[src/rtl/rv32i_pkg.sv]
// ---------------------------------------------------------------------------
// rv32i_pkg
// Shared definitions for the RV32I pipeline control path.
//   - opcode constants for every instruction class the decoder recognises
//   - write-back source select and ALU-operation class encodings
//   - control bundles carried by the ID/EX, EX/MEM and MEM/WB registers
// ---------------------------------------------------------------------------
package rv32i_pkg;

   localparam logic [6:0] OP_R      = 7'b0110011;
   localparam logic [6:0] OP_I_ALU  = 7'b0010011;
   localparam logic [6:0] OP_LOAD   = 7'b0000011;
   localparam logic [6:0] OP_STORE  = 7'b0100011;
   localparam logic [6:0] OP_BRANCH = 7'b1100011;
   localparam logic [6:0] OP_JAL    = 7'b1101111;
   localparam logic [6:0] OP_JALR   = 7'b1100111;
   localparam logic [6:0] OP_LUI    = 7'b0110111;
   localparam logic [6:0] OP_AUIPC  = 7'b0010111;

   // Write-back source select.
   typedef enum logic [1:0] {
      WB_ALU = 2'b00,
      WB_MEM = 2'b01,
      WB_PC4 = 2'b10,
      WB_IMM = 2'b11
   } wb_sel_e;

   // ALU-operation class handed to the ALU control unit.
   typedef enum logic [1:0] {
      ULA_ADD    = 2'b00,
      ULA_BRANCH = 2'b01,
      ULA_R      = 2'b10,
      ULA_I      = 2'b11
   } ula_op_e;

   // Full control bundle produced by decode and held in ID/EX.
   typedef struct packed {
      logic    valid;
      logic    branch;
      logic    jump;
      logic    mux_ula;
      logic    a_pc;
      ula_op_e ula_op;
      logic    mem_rd;
      logic    mem_wr;
      logic    reg_wr;
      wb_sel_e wb_sel;
   } ctrl_t;

   // Subset still needed once the instruction has left EX.
   typedef struct packed {
      logic    valid;
      logic    mem_rd;
      logic    mem_wr;
      logic    reg_wr;
      wb_sel_e wb_sel;
   } mem_ctrl_t;

   // Subset still needed in WB.
   typedef struct packed {
      logic    valid;
      logic    reg_wr;
      wb_sel_e wb_sel;
   } wb_ctrl_t;

endpackage

[src/rtl/ctrl_decode.sv]
// ---------------------------------------------------------------------------
// ctrl_decode
// Purely combinational opcode decode for the ID stage.
// Ports:
//   i_valid     ID instruction valid
//   i_opcode    7-bit opcode
//   i_rd_zero   destination register is x0 (suppresses reg_wr)
//   o_ctrl      control bundle; all-zero bubble when invalid or illegal
//   o_illegal   valid opcode that is not in the decode table
//   o_use_rs1   instruction reads rs1
//   o_use_rs2   instruction reads rs2
// ---------------------------------------------------------------------------
module ctrl_decode
   import rv32i_pkg::*;
(
   input  logic       i_valid,
   input  logic [6:0] i_opcode,
   input  logic       i_rd_zero,
   output ctrl_t      o_ctrl,
   output logic       o_illegal,
   output logic       o_use_rs1,
   output logic       o_use_rs2
);

   ctrl_t w_raw;
   logic  w_legal;
   logic  w_rs1;
   logic  w_rs2;

   // Table lookup on the opcode alone; validity is applied afterwards.
   always_comb begin
      // NOTE: every variable gets a default before the case so no path
      // leaves it unassigned, which would otherwise infer a latch.
      w_raw   = '0;
      w_legal = 1'b1;
      w_rs1   = 1'b0;
      w_rs2   = 1'b0;
      case (i_opcode)
         OP_R: begin
            w_raw.ula_op = ULA_R;
            w_raw.reg_wr = 1'b1;
            w_raw.wb_sel = WB_ALU;
            w_rs1        = 1'b1;
            w_rs2        = 1'b1;
         end
         OP_I_ALU: begin
            w_raw.ula_op  = ULA_I;
            w_raw.mux_ula = 1'b1;
            w_raw.reg_wr  = 1'b1;
            w_raw.wb_sel  = WB_ALU;
            w_rs1         = 1'b1;
         end
         OP_LOAD: begin
            w_raw.mem_rd  = 1'b1;
            w_raw.ula_op  = ULA_ADD;
            w_raw.mux_ula = 1'b1;
            w_raw.reg_wr  = 1'b1;
            w_raw.wb_sel  = WB_MEM;
            w_rs1         = 1'b1;
         end
         OP_STORE: begin
            w_raw.mem_wr  = 1'b1;
            w_raw.ula_op  = ULA_ADD;
            w_raw.mux_ula = 1'b1;
            w_rs1         = 1'b1;
            w_rs2         = 1'b1;
         end
         OP_BRANCH: begin
            w_raw.branch = 1'b1;
            w_raw.ula_op = ULA_BRANCH;
            w_rs1        = 1'b1;
            w_rs2        = 1'b1;
         end
         OP_JAL: begin
            w_raw.jump   = 1'b1;
            w_raw.reg_wr = 1'b1;
            w_raw.wb_sel = WB_PC4;
         end
         OP_JALR: begin
            w_raw.jump    = 1'b1;
            w_raw.ula_op  = ULA_ADD;
            w_raw.mux_ula = 1'b1;
            w_raw.reg_wr  = 1'b1;
            w_raw.wb_sel  = WB_PC4;
            w_rs1         = 1'b1;
         end
         OP_LUI: begin
            w_raw.reg_wr = 1'b1;
            w_raw.wb_sel = WB_IMM;
         end
         OP_AUIPC: begin
            w_raw.a_pc    = 1'b1;
            w_raw.mux_ula = 1'b1;
            w_raw.ula_op  = ULA_ADD;
            w_raw.reg_wr  = 1'b1;
            w_raw.wb_sel  = WB_ALU;
         end
         default: w_legal = 1'b0;
      endcase
   end

   // Invalid or illegal slots collapse to a bubble; writes to x0 are dropped.
   always_comb begin
      o_ctrl = '0;
      if (i_valid && w_legal) begin
         o_ctrl       = w_raw;
         o_ctrl.valid = 1'b1;
         if (i_rd_zero) o_ctrl.reg_wr = 1'b0;
      end
   end

   assign o_illegal = i_valid & ~w_legal;
   assign o_use_rs1 = i_valid & w_legal & w_rs1;
   assign o_use_rs2 = i_valid & w_legal & w_rs2;

endmodule

[src/rtl/ctrl_pipe.sv]
// ---------------------------------------------------------------------------
// ctrl_pipe
// Control path of a 5-stage RV32I pipeline: decodes the ID instruction,
// carries its control bundle through ID/EX, EX/MEM and MEM/WB, and produces
// load-use stall and branch flush.
// Ports:
//   clk, rst                       clock, asynchronous active-high reset
//   id_valid, id_opcode            ID instruction and its opcode
//   id_rs1, id_rs2, id_rd          ID register indices
//   ex_branch_taken                branch/jump resolved taken in EX
//   stall, flush_ifid, id_illegal  combinational hazard/decode status
//   ex_*                           registered EX controls
//   mem_*                          registered MEM controls
//   wb_*                           registered WB controls
// ---------------------------------------------------------------------------
module ctrl_pipe
   import rv32i_pkg::*;
#(
   parameter int REG_AW    = 5,
   parameter int ULA_OP_W  = 2,
   parameter bit HAZARD_EN = 1'b1
) (
   input  logic                clk,
   input  logic                rst,
   input  logic                id_valid,
   input  logic [6:0]          id_opcode,
   input  logic [REG_AW-1:0]   id_rs1,
   input  logic [REG_AW-1:0]   id_rs2,
   input  logic [REG_AW-1:0]   id_rd,
   input  logic                ex_branch_taken,
   output logic                stall,
   output logic                flush_ifid,
   output logic                id_illegal,
   output logic                ex_valid,
   output logic                ex_branch,
   output logic                ex_jump,
   output logic                ex_mux_ula,
   output logic                ex_a_pc,
   output logic [ULA_OP_W-1:0] ex_ula_op,
   output logic [REG_AW-1:0]   ex_rd,
   output logic                mem_valid,
   output logic                mem_rd,
   output logic                mem_wr,
   output logic [REG_AW-1:0]   mem_rd_idx,
   output logic                wb_valid,
   output logic                wb_reg_wr,
   output logic [1:0]          wb_sel,
   output logic [REG_AW-1:0]   wb_rd
);

   ctrl_t             w_id_ctrl;
   logic              w_illegal;
   logic              w_use_rs1;
   logic              w_use_rs2;
   logic              w_load_use;
   logic              w_bubble;

   ctrl_t             r_ex;
   logic [REG_AW-1:0] r_ex_rd;
   mem_ctrl_t         r_mem;
   logic [REG_AW-1:0] r_mem_rd;
   wb_ctrl_t          r_wb;
   logic [REG_AW-1:0] r_wb_rd;

   ctrl_decode u_decode (
      .i_valid   (id_valid),
      .i_opcode  (id_opcode),
      .i_rd_zero (id_rd == '0),
      .o_ctrl    (w_id_ctrl),
      .o_illegal (w_illegal),
      .o_use_rs1 (w_use_rs1),
      .o_use_rs2 (w_use_rs2)
   );

   // A load in EX whose non-zero destination is read by the ID instruction
   // cannot forward in time, so ID must wait one cycle.
   assign w_load_use = id_valid && r_ex.valid && r_ex.mem_rd && (r_ex_rd != '0)
                    && ((w_use_rs1 && (id_rs1 == r_ex_rd))
                     || (w_use_rs2 && (id_rs2 == r_ex_rd)));

   // A taken branch kills the ID instruction anyway, so it overrides the stall.
   assign stall      = HAZARD_EN & w_load_use & ~ex_branch_taken;
   assign flush_ifid = ex_branch_taken;
   assign id_illegal = w_illegal;
   assign w_bubble   = ex_branch_taken | stall;

   // NOTE: all stage registers are reset, not only the valid bits, because
   // every registered control output must read zero while reset is held.
   always_ff @(posedge clk or posedge rst) begin
      if (rst) begin
         r_ex     <= '0;
         r_ex_rd  <= '0;
         r_mem    <= '0;
         r_mem_rd <= '0;
         r_wb     <= '0;
         r_wb_rd  <= '0;
      end else begin
         // NOTE: non-blocking assignments let every stage sample the previous
         // value of the stage before it, giving a true one-edge shift.
         if (w_bubble) begin
            r_ex    <= '0;
            r_ex_rd <= '0;
         end else begin
            r_ex    <= w_id_ctrl;
            r_ex_rd <= w_id_ctrl.valid ? id_rd : '0;
         end
         r_mem    <= '{valid:  r_ex.valid,
                       mem_rd: r_ex.mem_rd,
                       mem_wr: r_ex.mem_wr,
                       reg_wr: r_ex.reg_wr,
                       wb_sel: r_ex.wb_sel};
         r_mem_rd <= r_ex_rd;
         r_wb     <= '{valid:  r_mem.valid,
                       reg_wr: r_mem.reg_wr,
                       wb_sel: r_mem.wb_sel};
         r_wb_rd  <= r_mem_rd;
      end
   end

   assign ex_valid   = r_ex.valid;
   assign ex_branch  = r_ex.branch;
   assign ex_jump    = r_ex.jump;
   assign ex_mux_ula = r_ex.mux_ula;
   assign ex_a_pc    = r_ex.a_pc;
   assign ex_ula_op  = ULA_OP_W'(r_ex.ula_op);
   assign ex_rd      = r_ex_rd;

   assign mem_valid  = r_mem.valid;
   assign mem_rd     = r_mem.mem_rd;
   assign mem_wr     = r_mem.mem_wr;
   assign mem_rd_idx = r_mem_rd;

   assign wb_valid   = r_wb.valid;
   assign wb_reg_wr  = r_wb.reg_wr;
   assign wb_sel     = r_wb.wb_sel;
   assign wb_rd      = r_wb_rd;

endmodule

[config.mk]
export PLATFORM = asap7
export DESIGN_NAME = ctrl_pipe
export DESIGN_NICKNAME = d
export VERILOG_FILES = /design/src/rtl/rv32i_pkg.sv /design/src/rtl/ctrl_decode.sv /design/src/rtl/ctrl_pipe.sv
export SDC_FILE = /design/constraint.sdc
export NUM_CORES = 1
export LEC_CHECK = 0
export ABC_AREA = 1
export BUFFER_PORTS_ARGS = -buffer_cell BUFx2_ASAP7_75t_R
export CORE_UTILIZATION = 40
export CORNER = BC
export CTS_CLUSTER_DIAMETER = 20
export DETAILED_ROUTE_END_ITERATION = 8
export GPL_TIMING_DRIVEN = 0
export REMOVE_ABC_BUFFERS = 1
export SLEW_MARGIN = 20
export SYNTH_ARGS = -nofsm -noshare
export SYNTH_HDL_FRONTEND = slang
export SYNTH_SLANG_ARGS = --single-unit
[constraint.sdc]
# times in ps, capacitances in fF
create_clock -name clk -period 221 [get_ports clk]
set_input_delay 22.1 -clock clk [delete_from_list [all_inputs] [get_ports clk]]
set_output_delay 22.1 -clock clk [all_outputs]
set_load 1 [all_outputs]
==> flow_metrics.tcl, run 1 <==
set metrics [dict create \
    stdcell_area_sq_um 36.3 \
    clock_sink_count 37 \
    setup.worst_path.end_class "primary output" \
    hold_violation_total_from_the_final_report 0 \
    clock_tree.htree_level_count 2 \
    dpl.cell_count 336 \
    leakage_nw 15.8 \
    post_route_utilization_pct 53.9 \
    post_synth_instance_area_sq_um 28.2 \
    vdd.ir_drop.worst_uv 2550 \
    grtUsagem4_pct 2.16 \
    totalWireLength_microns 415 \
    crit_required_ps 199 \
    fin_nets 317 \
    synth-main-ff-cell "DFFASRHQNx1_ASAP7_75t_R" \
    final.min_clock_period_ps 216 \
    worst_slew_pin_slew_ps 217 \
    synth_top_cells_by_area "DFFASRHQNx1_ASAP7_75t_R 50%, NOR3x1_ASAP7_75t_R 11%, INVx1_ASAP7_75t_R 8.7%" \
    insertion_delay_ps 38 \
    clock_tree.buffer_depth 2 \
    status "completed" \
    main_combinational_cell_family_by_area_after_synthesis "simple AND/OR/NAND/NOR gates" \
    max_clock_freq_mhz 4620 \
    first_pass_iteration_count_of_the_detailed_router 2 \
    synth_warnings 1 \
    synth_seq_cells 37 \
    rr_endpoint "ex_jump$_DFF_PP0_" \
    timing.hold.ws_ps 8.39 \
    worstPathMaxFanout 4 \
    placement.setup.worst_slack_ps -13.4 \
    timing.final.max_slew_violations 0 \
    port_buffers 57 \
    setup.worst_path.class "reg2out" \
    synthArstFlopShare_pct 100 \
    post_synth_inst_count 188 \
    fin_skew_ps 3.21 \
    setup_viol 0 \
    grt_max_degree 38 \
    crit_end "stall" \
    power_density_relative_to_cell_area_mw_per_mm2 9610 \
    antenna_cells 0 \
    first_global_vias 1723 \
    clk_root_buffer_cell "BUFx2_ASAP7_75t_R" \
    timing.critical_path.arrival_ps 194 \
    path_clk_slew_ps 25 \
    antenna_nets_post_route 0 \
    initial_utilization_pct 41.8 \
    dpl_cell_area_sq_um 34.9 \
    layoutNonFillerInstCount 352 \
    max-slew-margin-rel_pct 32.2 \
    synth.most_common_cell "INVx1_ASAP7_75t_R" \
    grt_use_m3_pct 9.86 \
    synth_top_cell_by_area "DFFASRHQNx1_ASAP7_75t_R" \
    synth_xor_xnor_area_share_pct 5.69 \
    highest_utilization_routing_layer_at_the_global_route_stage "M2" \
    synth-seq-area-share_pct 49.8 \
    synthDistinctLibCells 25 \
    area_of_the_core_sq_um 67.4 \
    grt-ovfl-total 0 \
    syn_to_final_growth_pct 28.8 \
    numCtsBuffers 5 \
    die_area_sq_um 108 \
    post-route-drc-count 0 \
    timing.final.ws_setup_ps 4.70 \
    via_count 1718 \
    place_congestion 0.499 \
    synth_compound_area_share_pct 3.93 \
    synth_top_cell_area_share_pct 49.8 \
    ff2ff_path_depth 7 \
    filler_cell_count 386 \
    route.detailed.vias_per_inst 4.88 \
    critical_path.startpoint_type "register" \
    dr.first_iter.drc_count 38 \
    fp-row-count 30 \
    hold_path_startpoint "id_rd[3]" \
    drive_above_1_share_pct 33.9 \
    design.portCount 58 \
    worstSetupStartpoint "ex_rd[1]$_DFF_PP0_" \
    m2_usage_pct 10.4 \
    chipWidth_microns 10.4 \
    tritoncts "done" \
    synth_adder_area_share_pct 0 \
    timing.reg2reg.setup_slack_ps 30 \
    fin_setup_tns_ps 0 \
    ratio_of_final_minimum_period_to_clock_period_pct 97.9 \
    floorplan.die.height_microns 10.4 \
    power.total_mw 0.349 \
    cap_viol_max_count 0 \
    yosys-top-cells-count "56 x INVx1_ASAP7_75t_R, 37 x DFFASRHQNx1_ASAP7_75t_R, 19 x NOR3x1_ASAP7_75t_R" \
    detailed_place_hpwl_microns 345 \
    min-delay-path-class "in2reg" \
    postSynthAreaPerCell_sq_um 0.150 \
    routed_length_per_placed_instance_microns 1.18 \
    post_synth_and_or_nand_nor_area_fraction_pct 28.3 \
    rsz0062_at_grt "true" \
    groute.usage.overall_pct 5.18 \
    grt_first_pass_wirelength_microns 726 \
    reg2reg_from "ex_rd[1]$_DFF_PP0_" \
]
final cells by class:
| class | count | area [sq um] | area share (%) |
|---|---|---|---|
| clock inverter | 2 | 0.146 | 0.402 |
| clock buffer | 6 | 0.598 | 1.65 |
| timing repair buffer | 65 | 4.80 | 13.2 |
| tie | 37 | 1.62 | 4.46 |
| tap | 60 | 1.75 | 4.82 |
| inverter | 59 | 2.68 | 7.39 |
| multi-input combinational | 86 | 10.7 | 29.4 |
| sequential | 37 | 14.0 | 38.7 |
timing repair:
action / 4_1_cts / 5_1_grt
pin swaps: 2 / 5
hold buffers: 5 / 0
gates resized for setup: 0 / 1
endpoints found under the hold margin: 5 / 0
endpoints found under the setup margin: 1 / 1
setup buffers: 1 / 2
per-layer routing:
| metal | wire length (microns) | up-vias |
|---|---|---|
| M4 | 31 | 36 |
| M1 | - | 708 |
| M3 | 196 | 88 |
| M5 | 36 | 0 |
| M6 | 0 | 0 |
| M7 | 0 | - |
| M2 | 151 | 886 |
kinds of logic (layout without fill, tap and decap cells):
logic type      after synthesis  count (layout)
other cells                   1              37
compound gates               10              10
buf+inv                      64             132
xor+xnor                     10              10
simple gates                 66              66
flops                        37              37
state kept, by name, indices dropped and copies added, names as in the netlist:
register / cells
r_mem: 3
wb_rd: 5
wb_reg_wr: 1
ex_valid: 1
ex_a_pc: 1
ex_ula_op: 2
mem_valid: 1
ex_jump: 1
ex_rd: 5
mem_rd: 1
wb_valid: 1
mem_wr: 1
wb_sel: 2
ex_mux_ula: 1
r_ex: 5
mem_rd_idx: 5
ex_branch: 1
worst max-delay path, cell delays in order, from the launching register on:
cell and delay [ps]:
DFFASRHQNx1_ASAP7_75t_R 55, XOR2x2_ASAP7_75t_R 25, NAND3x1_ASAP7_75t_R 14, NOR2x1_ASAP7_75t_R 10, AOI21x1_ASAP7_75t_R 14, NOR2x2_ASAP7_75t_R 10, AND2x2_ASAP7_75t_R 16, BUFx3_ASAP7_75t_R 12
layout by cell type (no fill, tap or decap), drive strengths merged:
cell type / n
OR2: 1
NOR3: 19
TIEHI: 37
AND4: 1
OR3: 1
OAI21: 3
DFFASRHQN: 37
NAND2: 20
OR4: 1
OR5: 1
AND2: 1
BUF: 71
XOR2: 10
INV: 61
AO21: 1
OA21: 2
AND3: 1
AOI21: 4
NOR2: 17
NAND3: 3
how the worst min path moves through the flow:
stage                          endpoint  slack [ps]  cells after the start
floorplan            ex_rd[0]$_DFF_PP0_          26                      2
global placement    wb_sel[1]$_DFF_PP0_          31                      1
detailed placement   r_mem[1]$_DFF_PP0_          31                      1
CTS                  ex_rd[3]$_DFF_PP0_           7                      4
global route         ex_rd[3]$_DFF_PP0_           6                      4
finish               ex_rd[3]$_DFF_PP0_           8                      4
report_power, final:
group	internal, mW	switching (mW)	total (mW)
Combinational	0.0230	0.0361	0.0592
Clock	0.0661	0.0854	0.152
Sequential	0.137	0.000699	0.138
Power figures use the tool's default switching activity.
==> run 2: changes to the inputs <==
- clock period: 221 -> 280 ps (I/O delays scaled with it)
==> flow_metrics.tcl, run 2 (same netlist as run 1, synthesis figures left out) <==
set metrics [dict create \
    status "completed" \
    clock_sink_count 37 \
    tritoncts "done" \
    port_buffers 57 \
    setup_viol 0 \
    grt-ovfl-total 0 \
    reg2reg_from "ex_rd[4]$_DFF_PP0_" \
    hold_violation_total_from_the_final_report 0 \
    worstSetupStartpoint "ex_rd[4]$_DFF_PP0_" \
    setup.worst_path.end_class "primary output" \
    post_route_utilization_pct 54.0 \
    rr_endpoint "ex_branch$_DFF_PP0_" \
    crit_required_ps 252 \
    totalWireLength_microns 415 \
    fin_nets 318 \
    die_area_sq_um 108 \
    grt_max_degree 38 \
    rsz0062_at_grt "false" \
    clk_root_buffer_cell "BUFx2_ASAP7_75t_R" \
    antenna_nets_post_route 0 \
    timing.reg2reg.setup_slack_ps 93 \
    max-slew-margin-rel_pct 31.9 \
    groute.usage.overall_pct 5.12 \
    drive_above_1_share_pct 34.1 \
    critical_path.n_buffers_inverters 1 \
    place_congestion 0.499 \
    m3RoutedLength_microns 196 \
    timing.final.max_slew_violations 0 \
    grt_first_pass_wirelength_microns 715 \
    hold_path_startpoint "id_rd[0]" \
    power_density_relative_to_cell_area_mw_per_mm2 7520 \
    ff2ff_path_depth 7 \
    fin_skew_ps 3.32 \
    timing.critical_path.max_delay_family "flip-flops" \
    clock_tree.htree_level_count 2 \
    crit_chain "XOR2x2 -> NAND3x1 -> NOR2x1 -> AOI21x1 -> NOR2x2 -> AND2x2 -> BUFx2" \
    worst_slew_pin_slew_ps 218 \
    timing.critical_path.arrival_ps 209 \
    design.portCount 58 \
    first_pass_iteration_count_of_the_detailed_router 2 \
    leakage_nw 16.0 \
    chipWidth_microns 10.4 \
    syn_to_final_growth_pct 29.2 \
    clock_tree.buffer_depth 2 \
    post_cts_resize_count 0 \
    antenna_cells 0 \
    worst_hold_path.num_cells 3 \
    fp-row-count 30 \
    path_clk_slew_ps 25 \
    hold_path_end "ex_rd[0]$_DFF_PP0_" \
    critical-path-max-stage-delay_ps 58 \
    routed-wl-m4_microns 29 \
    layout_commonest_cell "BUFx2_ASAP7_75t_R" \
    fin_setup_tns_ps 0 \
    max_clock_freq_mhz 4220 \
    vdd.ir_drop.worst_uv 2010 \
    min-delay-path-class "in2reg" \
    setup.worst_path.class "reg2out" \
    post-route-drc-count 0 \
    critPathSlowestCell "DFFASRHQNx1_ASAP7_75t_R" \
    via_count 1705 \
    power.total_mw 0.274 \
    insertion_delay_ps 38 \
    final_cell_mix "64 x BUFx2_ASAP7_75t_R, 56 x INVx1_ASAP7_75t_R, 37 x DFFASRHQNx1_ASAP7_75t_R, 37 x TIEHIx1_ASAP7_75t_R, 19 x NOR3x1_ASAP7_75t_R" \
    detail_route.wirelength.m2_microns 153 \
    timing.final.ws_setup_ps 43.2 \
    routed_length_per_placed_instance_microns 1.18 \
    worstPathMaxFanout 8 \
    cap_viol_max_count 0 \
    area_of_the_core_sq_um 67.4 \
    floorplan.die.height_microns 10.4 \
    ratio_of_final_minimum_period_to_clock_period_pct 84.6 \
    numCtsBuffers 5 \
    final.min_clock_period_ps 237 \
    placement.setup.worst_slack_ps 33.8 \
    critical_path.startpoint_type "register" \
    detailed_place_hpwl_microns 345 \
    route.detailed.vias_per_inst 4.83 \
    dr.first_iter.drc_count 34 \
    initial_utilization_pct 41.8 \
    first_global_vias 1672 \
]
[run 2: area by class of cell]
class / count / area, sq um
sequential: 37 / 14.0
inverter: 59 / 2.68
tie: 37 / 1.62
clock buffer: 6 / 0.598
timing repair buffer: 66 / 4.91
fill: 394 / 31.0
clock inverter: 2 / 0.146
tap: 60 / 1.75
multi-input combinational: 86 / 10.7
[run 2: tightest hold or removal path: cells and delay by family]
family                 cells  cell delay, ps
buffers and inverters      2              18
and+or+nand+nor            1               9
[run 2: metrics by stage]
step | hold slack (ps) | instance area (sq um) | cells
2_1_floorplan | 30.8 | 29.0 | 219
3_3_place_gp | 31.1 | 34.9 | 336
3_5_place_dp | 31.2 | 34.9 | 336
4_1_cts | 1.45 | 35.6 | 344
5_1_grt | 0.382 | 36.4 | 353
6_report | 2.41 | 36.4 | 353
[run 2: worst max-delay path by stage]
stage	cells after the start	slack (ps)	endpoint
3_3_place_gp	10	35	stall
6_report	7	43	stall
3_5_place_dp	10	34	stall
2_1_floorplan	8	76	stall
4_1_cts	7	6	stall
5_1_grt	7	34	stall
[run 2: repair_timing]
item | in CTS | in global routing
setup buffers | 0 | 7
setup endpoints to repair | 0 | 1
hold buffers | 0 | 2
hold endpoints to repair | 0 | 2
[run 2: where the power goes]
| group | internal [mW] | switching [mW] | total, mW |
|---|---|---|---|
| clock network | 0.0522 | 0.0672 | 0.119 |
| logic | 0.0174 | 0.0282 | 0.0457 |
| registers | 0.108 | 0.000552 | 0.109 |
| total | 0.178 | 0.0960 | 0.274 |
[run 2: metal layers]
metal	GRT usage, %	vias to the layer above	share of wire, %
M1	-	710	-
M2	10.2	885	37
M3	9.74	74	47
M4	2.27	36	7.0
M5	2.98	0	8.2
M6	0	0	0
M7	0	-	0
==> run 3: changes to the inputs <==
- ABC_AREA: 1 -> 0
- PLACE_DENSITY: default -> 0.66
- clock period: 280 -> 220 ps (I/O delays scaled with it)
==> flow_metrics.tcl, run 3 <==
set metrics [dict create \
    layout_commonest_cell "BUFx2_ASAP7_75t_R" \
    route.detailed.vias_per_inst 5.08 \
    clock_sink_count 37 \
    synth_top_cell_area_share_pct 59.4 \
    max-slew-margin-rel_pct 30.0 \
    antenna_nets_post_route 0 \
    synth_top_cells_by_area "DFFASRHQNx1_ASAP7_75t_R 59%, INVx1_ASAP7_75t_R 8.2%, XOR2x2_ASAP7_75t_R 4.1%" \
    fp-row-count 28 \
    place_congestion 0.509 \
    via_count 1589 \
    floorplan.die.height_microns 9.68 \
    final.min_clock_period_ps 219 \
    antenna_cells 0 \
    setup.worst_path.end_class "primary output" \
    area_of_the_core_sq_um 57.6 \
    yosys-top-cells-count "44 x INVx1_ASAP7_75t_R, 37 x DFFASRHQNx1_ASAP7_75t_R, 8 x AND3x2_ASAP7_75t_R" \
    design.portCount 58 \
    synth-seq-area-share_pct 59.4 \
    path_clk_slew_ps 26 \
    grt_first_pass_wirelength_microns 673 \
    insertion_delay_ps 39 \
    grt_max_degree 38 \
    critical_path.startpoint_type "register" \
    postSynthAreaPerCell_sq_um 0.157 \
    first_global_vias 1573 \
    cap_viol_max_count 0 \
    max_clock_freq_mhz 4560 \
    worst_slew_pin_slew_ps 224 \
    groute.usage.overall_pct 5.97 \
    clock_tree.htree_level_count 2 \
    chipWidth_microns 9.68 \
    power.total_mw 0.335 \
    synth_warnings 1 \
    worstPathMaxFanout 3 \
    min-delay-path-class "in2reg" \
    initial_utilization_pct 41.0 \
    synth-main-ff-cell "DFFASRHQNx1_ASAP7_75t_R" \
    syn_to_final_growth_pct 37.1 \
    synth.most_common_cell "INVx1_ASAP7_75t_R" \
    first_pass_iteration_count_of_the_detailed_router 3 \
    fin_skew_ps 3.19 \
    synth_seq_cells 37 \
    rsz0062_at_grt "true" \
    synth_top_cell_by_area "DFFASRHQNx1_ASAP7_75t_R" \
    clk_root_buffer_cell "BUFx2_ASAP7_75t_R" \
    timing.critical_path.arrival_ps 197 \
    tritoncts "done" \
    port_buffers 57 \
    totalWireLength_microns 410 \
    final_cell_mix "67 x BUFx2_ASAP7_75t_R, 44 x INVx1_ASAP7_75t_R, 37 x DFFASRHQNx1_ASAP7_75t_R, 37 x TIEHIx1_ASAP7_75t_R, 8 x AND3x2_ASAP7_75t_R" \
    fin_setup_tns_ps 0 \
    clock_tree.buffer_depth 2 \
    vdd.ir_drop.worst_uv 3120 \
    detailed_place_hpwl_microns 315 \
    timing.final.max_slew_violations 0 \
    fin_nets 282 \
    power_density_relative_to_cell_area_mw_per_mm2 10400 \
    post_synth_inst_count 150 \
    synthDistinctLibCells 23 \
    ratio_of_final_minimum_period_to_clock_period_pct 99.6 \
    setup.worst_path.class "reg2out" \
    setup_viol 0 \
    numCtsBuffers 5 \
    routed_length_per_placed_instance_microns 1.31 \
    hold_violation_total_from_the_final_report 0 \
    drive_above_1_share_pct 42.4 \
    post_synth_instance_area_sq_um 23.6 \
    status "completed" \
    synthArstFlopShare_pct 100 \
    dr.first_iter.drc_count 36 \
    leakage_nw 14.9 \
    crit_required_ps 198 \
    die_area_sq_um 93.7 \
    post-route-drc-count 0 \
    grt-ovfl-total 0 \
]
run 3: cell types whose count changed after synthesis, sizes merged, moves of 9 or more:
cell	change
NAND2	-19
AND3	+9
NOR2	-11
AND4	+9
NOR3	-19
INV	-15
run 3: layer usage:
layer | vias to the layer above | track usage (%) | routed length (microns) | part of all wire (%)
M4 | 35 | 3.02 | 50 | 12
M2 | 831 | 10.9 | 127 | 31
M3 | 92 | 12.1 | 205 | 50
M6 | 0 | 0 | 0 | 0
M1 | 631 | - | - | -
M7 | - | 0 | 0 | 0
M5 | 0 | 3.29 | 26 | 6.3
run 3: critical path, cell delays in order (launching register included):
cell and delay, ps:
DFFASRHQNx1_ASAP7_75t_R 51, BUFx3_ASAP7_75t_R 19, XOR2x2_ASAP7_75t_R 24, AND5x2_ASAP7_75t_R 30
OAI21x1_ASAP7_75t_R 12, NOR2x2_ASAP7_75t_R 8, BUFx3_ASAP7_75t_R 13
run 3: timing repair:
action / CTS / global route
hold endpoints to repair: 5 / 1
pin swaps: 7 / 0
gates resized for setup: 2 / 0
setup endpoints to repair: 1 / 1
hold buffers: 5 / 1
setup buffers: 5 / 0
run 3: power breakdown:
part           total, mW  switching, mW  internal [mW]
clock network      0.144         0.0874         0.0566
registers          0.139       0.000618          0.138
logic             0.0525         0.0293         0.0231
total              0.335          0.117          0.218
run 3: logic make-up after synthesis:
kind of cell	count (synthesis)	synth area share (%)
buffers and inverters	49	10.0
flip-flops	37	59.4
XOR/XNOR	10	7.04
AO/OA/AOI/OAI	11	4.63
other	1	0.185
AND/OR/NAND/NOR	42	18.7
run 3: worst paths after layout:
| path | startpoint | end | slack, ps | depth (start not counted) |
|---|---|---|---|---|
| worst max register to register | ex_rd[3]$_DFF_PP0_ | ex_ula_op[1]$_DFF_PP0_ | 13 | 7 |
| worst min-delay path | id_rd[3] | ex_rd[3]$_DFF_PP0_ | 3 | 3 |
| worst min register to register | r_ex[2]$_DFF_PP0_ | r_mem[2]$_DFF_PP0_ | 29 | 1 |
| worst max-delay path | ex_rd[1]$_DFF_PP0_ | stall | 0.9 | 6 |
| max in group asynchronous | rst | wb_valid$_DFF_PP0_ | 148 | 2 |
| min in group asynchronous | rst | wb_sel[1]$_DFF_PP0_ | 34 | 2 |
run 3: layout make-up:
cell class | count | area, sq um
clock inverters | 2 | 0.160
inverters | 44 | 1.92
repair buffers | 68 | 5.10
clock buffers | 6 | 0.539
well taps | 56 | 1.63
multi-input cells | 63 | 7.35
fillers | 315 | 25.2
flip-flops and latches | 37 | 14.0
tie cells | 37 | 1.62
run 3: per-stage QoR:
stage / setup WS, ps / instances / util [%] / area [sq um] / hold slack [ps]
floorplan: 28.4 / 181 / - / 24.7 / 21.5
global placement: 9.77 / 294 / 53.0 / 30.5 / 30.9
detailed placement: 8.38 / 294 / 53.0 / 30.5 / 31.1
CTS: 0.303 / 312 / 56.1 / 32.3 / 0.783
global route: -5.69 / 313 / 56.2 / 32.4 / 0.532
finish: 0.905 / 313 / 56.2 / 32.4 / 3.00
